**src/rtl/data_mem_responder_if.sv**
```systemverilog
// CPU data-memory request/response bundle.
// The CPU side uses the master modport and the memory side uses the slave modport.
interface data_mem_responder_if #(
    parameter int DATA_W = 8,
    parameter int ADDR_W = 8
);
    logic              req;
    logic              we;
    logic [ADDR_W-1:0] addr;
    logic [DATA_W-1:0] wdata;
    logic              ack;
    logic [DATA_W-1:0] rdata;
    logic              busy;
    logic              err;

    modport master (output req, we, addr, wdata, input ack, rdata, busy, err);
    modport slave  (input req, we, addr, wdata, output ack, rdata, busy, err);
endinterface

```
**src/rtl/data_mem_responder.sv**
```systemverilog
// Memory-side responder for the CPU data-memory port.
// It accepts one load/store at a time and waits WAIT_CYCLES before committing.
// It then answers with a single-cycle registered ack.
// Optional feature macro: ADDR_CHECK_EN. When it is defined, an address >= DEPTH
// raises err, suppresses the store and returns zero on a load.
module data_mem_responder #(
    parameter int DATA_W      = 8,
    parameter int ADDR_W      = 8,
    parameter int DEPTH       = 256,
    parameter int WAIT_CYCLES = 2
) (
    input  logic                 clk,
    input  logic                 rst,
    data_mem_responder_if.slave  bus
);
    localparam int          IDX_W   = (DEPTH > 1) ? $clog2(DEPTH) : 1;
    localparam logic [31:0] DEPTH_U = DEPTH;

    typedef enum logic [1:0] {S_IDLE, S_WAIT, S_RESP} state_t;

    state_t            state, state_nxt;
    logic [3:0]        cnt, cnt_nxt;
    logic              commit;
    logic              op_we;
    logic [ADDR_W-1:0] op_addr;
    logic [DATA_W-1:0] op_wdata;
    logic              ack_q, err_q;
    logic [DATA_W-1:0] rdata_q;
    logic [DATA_W-1:0] mem [DEPTH];

    // With zero wait states the commit happens on the capture edge itself,
    // so the operation is taken straight from the bus while idle.
    logic              c_we;
    logic [ADDR_W-1:0] c_addr;
    logic [DATA_W-1:0] c_wdata;
    logic [IDX_W-1:0]  c_idx;
    logic              addr_bad;

    assign c_we    = (state == S_IDLE) ? bus.we    : op_we;
    assign c_addr  = (state == S_IDLE) ? bus.addr  : op_addr;
    assign c_wdata = (state == S_IDLE) ? bus.wdata : op_wdata;
    assign c_idx   = c_addr[IDX_W-1:0];

`ifdef ADDR_CHECK_EN
    assign addr_bad = (32'(c_addr) >= DEPTH_U);
`else
    assign addr_bad = 1'b0;
`endif

    // Next-state and commit decode for the IDLE -> WAIT -> RESP sequence.
    always_comb begin
        state_nxt = state;
        cnt_nxt   = cnt;
        commit    = 1'b0;
        case (state)
            S_IDLE: if (bus.req) begin
                cnt_nxt = 4'(WAIT_CYCLES);
                if (WAIT_CYCLES == 0) begin
                    state_nxt = S_RESP;
                    commit    = 1'b1;
                end else begin
                    state_nxt = S_WAIT;
                end
            end
            S_WAIT: begin
                cnt_nxt = cnt - 4'd1;
                if (cnt == 4'd1) begin
                    state_nxt = S_RESP;
                    commit    = 1'b1;
                end
            end
            S_RESP:  state_nxt = S_IDLE;
            default: state_nxt = S_IDLE;
        endcase
    end

    // Registers for the state, the latched operation and the response outputs.
    always_ff @(posedge clk) begin
        if (rst) begin
            state   <= S_IDLE;
            cnt     <= 4'd0;
            ack_q   <= 1'b0;
            err_q   <= 1'b0;
            rdata_q <= '0;
        end else begin
            state <= state_nxt;
            cnt   <= cnt_nxt;
            ack_q <= commit;
            if (state == S_IDLE && bus.req) begin
                op_we    <= bus.we;
                op_addr  <= bus.addr;
                op_wdata <= bus.wdata;
            end
            if (commit) begin
                err_q <= addr_bad;
                if (!c_we)
                    rdata_q <= addr_bad ? '0 : mem[c_idx];
            end
        end
    end

    // Array write. A reset on the commit edge drops the store.
    always_ff @(posedge clk) begin
        if (!rst && commit && c_we && !addr_bad)
            mem[c_idx] <= c_wdata;
    end

    assign bus.ack   = ack_q;
    assign bus.rdata = rdata_q;
    assign bus.err   = err_q;
    assign bus.busy  = (state != S_IDLE);
endmodule

```
**src/flat_wrapper.sv**
```systemverilog
// flat-port wrapper written by rule: the top's interface ports become plain ports
module data_mem_responder_flat 
#(
    parameter int DATA_W      = 8,
    parameter int ADDR_W      = 8,
    parameter int DEPTH       = 256,
    parameter int WAIT_CYCLES = 2
)
  (clk, rst, bus_req, bus_we, bus_addr, bus_wdata, bus_ack, bus_rdata, bus_busy, bus_err);
  data_mem_responder_if #(.DATA_W(DATA_W), .ADDR_W(ADDR_W)) bus_i ();
  input  logic clk;
  input  logic rst;
  input wire logic [$bits(bus_i.req)-1:0] bus_req;
  input wire logic [$bits(bus_i.we)-1:0] bus_we;
  input wire logic [$bits(bus_i.addr)-1:0] bus_addr;
  input wire logic [$bits(bus_i.wdata)-1:0] bus_wdata;
  output wire logic [$bits(bus_i.ack)-1:0] bus_ack;
  output wire logic [$bits(bus_i.rdata)-1:0] bus_rdata;
  output wire logic [$bits(bus_i.busy)-1:0] bus_busy;
  output wire logic [$bits(bus_i.err)-1:0] bus_err;
  assign bus_i.req = bus_req;
  assign bus_i.we = bus_we;
  assign bus_i.addr = bus_addr;
  assign bus_i.wdata = bus_wdata;
  assign bus_ack = bus_i.ack;
  assign bus_rdata = bus_i.rdata;
  assign bus_busy = bus_i.busy;
  assign bus_err = bus_i.err;
  data_mem_responder #(.DATA_W(DATA_W), .ADDR_W(ADDR_W), .DEPTH(DEPTH), .WAIT_CYCLES(WAIT_CYCLES)) u_core (.clk(clk), .rst(rst), .bus(bus_i));
endmodule
```
**config.mk**
```make
export PLATFORM = ihp-sg13g2
export DESIGN_NAME = data_mem_responder_flat
export DESIGN_NICKNAME = d
export VERILOG_FILES = /design/src/rtl/data_mem_responder_if.sv /design/src/rtl/data_mem_responder.sv /design/src/flat_wrapper.sv
export SDC_FILE = /design/constraint.sdc
export NUM_CORES = 2
export LEC_CHECK = 0
export BUFFER_PORTS_ARGS = -buffer_cell sg13g2_buf_4
export CAP_MARGIN = 10
export CORE_AREA = 20 20 706 709
export DETAILED_ROUTE_END_ITERATION = 12
export DIE_AREA = 0 0 726 729
export PLACE_DENSITY = 0.6
export SLEW_MARGIN = 10
export SYNTH_ARGS = -nofsm -noshare
export SYNTH_HDL_FRONTEND = slang
export SYNTH_SLANG_ARGS = --single-unit
```
**constraint.sdc**
```tcl
create_clock -name clk -period 2.8 [get_ports clk]
set_input_delay 0.28 -clock clk [delete_from_list [all_inputs] [get_ports clk]]
set_output_delay 0.28 -clock clk [all_outputs]
set_load 0.05 [all_outputs]
```
==> flow_summary.json <==
{
  "outcome": "finished, violations left",
  "violations": "fanout limit",
  "slew_headroom_pct": 75.8,
  "vias": 79720,
  "syn_avg_cell_area_sq_um": 19.4,
  "synth.top_cells.by_count": "nor2_1, dfrbpq_1, a21oi_1, a22oi_1, buf_8",
  "syn_area_sq_um": 187000,
  "gp_congestion": 0.484,
  "synth-seq-area-share_pct": 54.4,
  "critPathArrivalTime_ns": 3.00,
  "grt_max_degree": 17,
  "chipHeight_um": 729,
  "wl_per_cell_um": 34.3,
  "tns_ns": 0,
  "fin_area_sq_um": 213000,
  "synth_area_leader_cell": "dfrbpq_1",
  "final_nets": 12812,
  "clk_latency_ns": 0.48,
  "gr-usage-all-layers_pct": 10.3,
  "antenna_found_initial": 1,
  "place_inst": 12403,
  "min_from": "u_core.mem[154][1]",
  "powerDensity_nw_per_um2": 347,
  "drive_above_1_share_pct": 14.4,
  "syn_to_final_growth_pct": 13.4,
  "postRouteAntennaNets": 0,
  "cts-htree-levels": 6,
  "drc_errors": 0,
  "clock-sinks": 2080,
  "initial_utilization_pct": 40.0,
  "clkTransAtPathRegs_ns": 0.03,
  "drt_wl_total_mm": 440,
  "skew_ns": 0.0255,
  "rsz0062_at_grt": "yes",
  "cts_root_buffer": "buf_16",
  "grt_pass1_wl_mm": 638,
  "fanout_violations": 1,
  "fin_ws_ns": 0.119,
  "row_count": 181,
  "fill_cells": 27136,
  "clock_path_buffers": 4,
  "multi_input_area_sq_um": 59600,
  "avgViaCountPerCell": 6.23,
  "fin_hold_ws_ns": 0.302,
  "placed_cell_area_sq_um": 195000,
  "post-place-ws_ns": -0.479,
  "tritoncts": "done",
  "yosys-top-cells-area": "dfrbpq_1, a21oi_1, nor2_1",
  "slew_viol_final": 0,
  "cts_made_buffers": 341,
  "irDropWorstVdd_v": 0.0166,
  "reg2reg_depth": 16,
  "finalSetupViolations": 0,
  "finalHoldViolCount": 0,
  "final.min_clock_period_ns": 2.68,
  "synth_cell_type_count": 36,
  "coreArea_sq_um": 469000,
  "yosysWarnings": 1,
  "crit_fanout": 7,
  "hp-class": "reg -> reg",
  "num_tap_cells": 0,
  "fmax_mhz": 373,
  "final_util_pct": 45.3,
  "dieArea_sq_um": 529000,
  "worstHoldPathCells": 2,
  "worstMarginPinSlew_ns": 0.607,
  "cap_violations": 0,
  "required_ns": 3.11,
  "p_leak_nw": 17400,
  "drt_iter0_drc": 4821,
  "total_power_mw": 73.8,
  "end_kind": "register",
  "grt_pass1_vias": 80652,
  "io_buffers": 29,
  "ys.flop_type": "dfrbpq_1",
  "syn_inst": 9643,
  "first_pass_iters": 5,
  "grt_overflow": 0,
  "layout.cells.non_filler": 12803,
  "ys_seq_elements": 2080,
  "io_pins": 31,
  "dp_hpwl_mm": 341,
  "synth.most_common_cell": "nor2_1",
  "r2r-end": "u_core.bus.rdata[3]",
  "die_x_um": 726,
  "fin_crit_sh_pct": 95.8,
  "worstHoldEndpoint": "u_core.mem[154][1]",
  "critPathLaunchType": "register",
  "synth_top_area_share_pct": 54.4,
  "worstReg2RegStart": "u_core.state[1]",
  "r2r_slack_ns": 0.12,
  "seqCellArea_sq_um": 102000,
  "crit_type": "reg -> reg"
}
[sequential cells by signal, indices dropped and copies added, names as in the netlist]
name              cells
u_core.bus.rdata      8
u_core.bus.ack        1
u_core.cnt            4
u_core.op_addr        8
u_core.state          2
u_core.op_wdata       8
u_core.op_we          1
u_core.mem         2048
[worst max-delay path: stages, from the launching register on]
cell      delay (ns)
dfrbpq_2        0.19
nor2_2          0.07
buf_8           0.10
inv_16          0.03
buf_16          0.07
mux2_2          0.18
buf_16          0.10
buf_4           0.13
buf_1           0.25
buf_2           0.22
a22oi_1         0.10
nand3_1         0.09
nand4_1         0.33
o21ai_1         0.27
o21ai_1         0.15
and4_1          0.12
a221oi_1        0.13
[routing by layer]
metal   vias to the layer above  track usage (%)  share of wire, %  routed length [um]
Metal1                    39598                -                 -                   -
Metal2                    37887             24.0                49              218000
Metal3                     2200             17.6                46              203000
Metal4                       35            0.294               4.0               17700
Metal5                        -           0.0760              0.26                1130
[worst max-delay path by stage]
stage                                from                  end  slack (ns)  cells past startpoint
after floorplan           u_core.state[1]  u_core.bus.rdata[7]        1.05                     15
after global placement    u_core.state[1]  u_core.bus.rdata[2]       -0.48                     18
after detailed placement  u_core.state[1]  u_core.bus.rdata[2]       -0.48                     18
after CTS                 u_core.state[1]  u_core.bus.rdata[5]       0.003                     16
after global routing      u_core.state[1]  u_core.bus.rdata[7]       -0.08                     16
final                     u_core.state[1]  u_core.bus.rdata[3]        0.12                     16
[report_power, final]
group          switching (mW)  internal [mW]
Clock                    9.47           18.3
Combinational            3.96           1.38
Sequential             0.0811           40.5
[logic make-up (layout without fill, tap and decap cells)]
kind of cell / Yosys count / count (layout) / share of synthesized area (%)
other: 2 / 2082 / 0.00775
flip-flops: 2080 / 2080 / 54.4
buffers and inverters: 1192 / 2272 / 13.9
AND/OR/NAND/NOR: 2975 / 2975 / 12.9
AO/OA/AOI/OAI: 3366 / 3366 / 18.5
multiplexers: 28 / 28 / 0.292
[final cells by class]
class | instances | area share (%)
Antenna cell | 1 | 0.00256
Clock buffer | 353 | 7.53
Inverter | 14 | 0.0495
Multi-Input combinational cell | 6369 | 28.0
Sequential cell | 2080 | 47.9
Tie cell | 2081 | 7.10
Timing Repair Buffer | 1905 | 9.37
[placed cells by master (no fill, tap or decap), drive strengths merged, types with 3 or more instances in the layout]
master       instances
a21o                 7
a21oi             2269
a221oi              71
a22oi              997
and2                13
and3                 3
and4                 5
buf               2239
dfrbpq            2080
dlygate4sd3         19
inv                 14
mux2                26
nand2               57
nand3              430
nand3b               5
nand4               22
nor2              2344
nor2b               10
nor3                 7
nor4                57
o21ai               22
or2                 13
or4                  7
tiehi             2080
[repair_timing]
item,4_1_cts,5_1_grt
setup endpoints to repair,10,43
hold buffers,19,0
gates resized for setup,53,104
pin swaps,24,43
setup buffers,12,17
endpoints found under the hold margin,23,0
(Power assumes the default switching activity.)
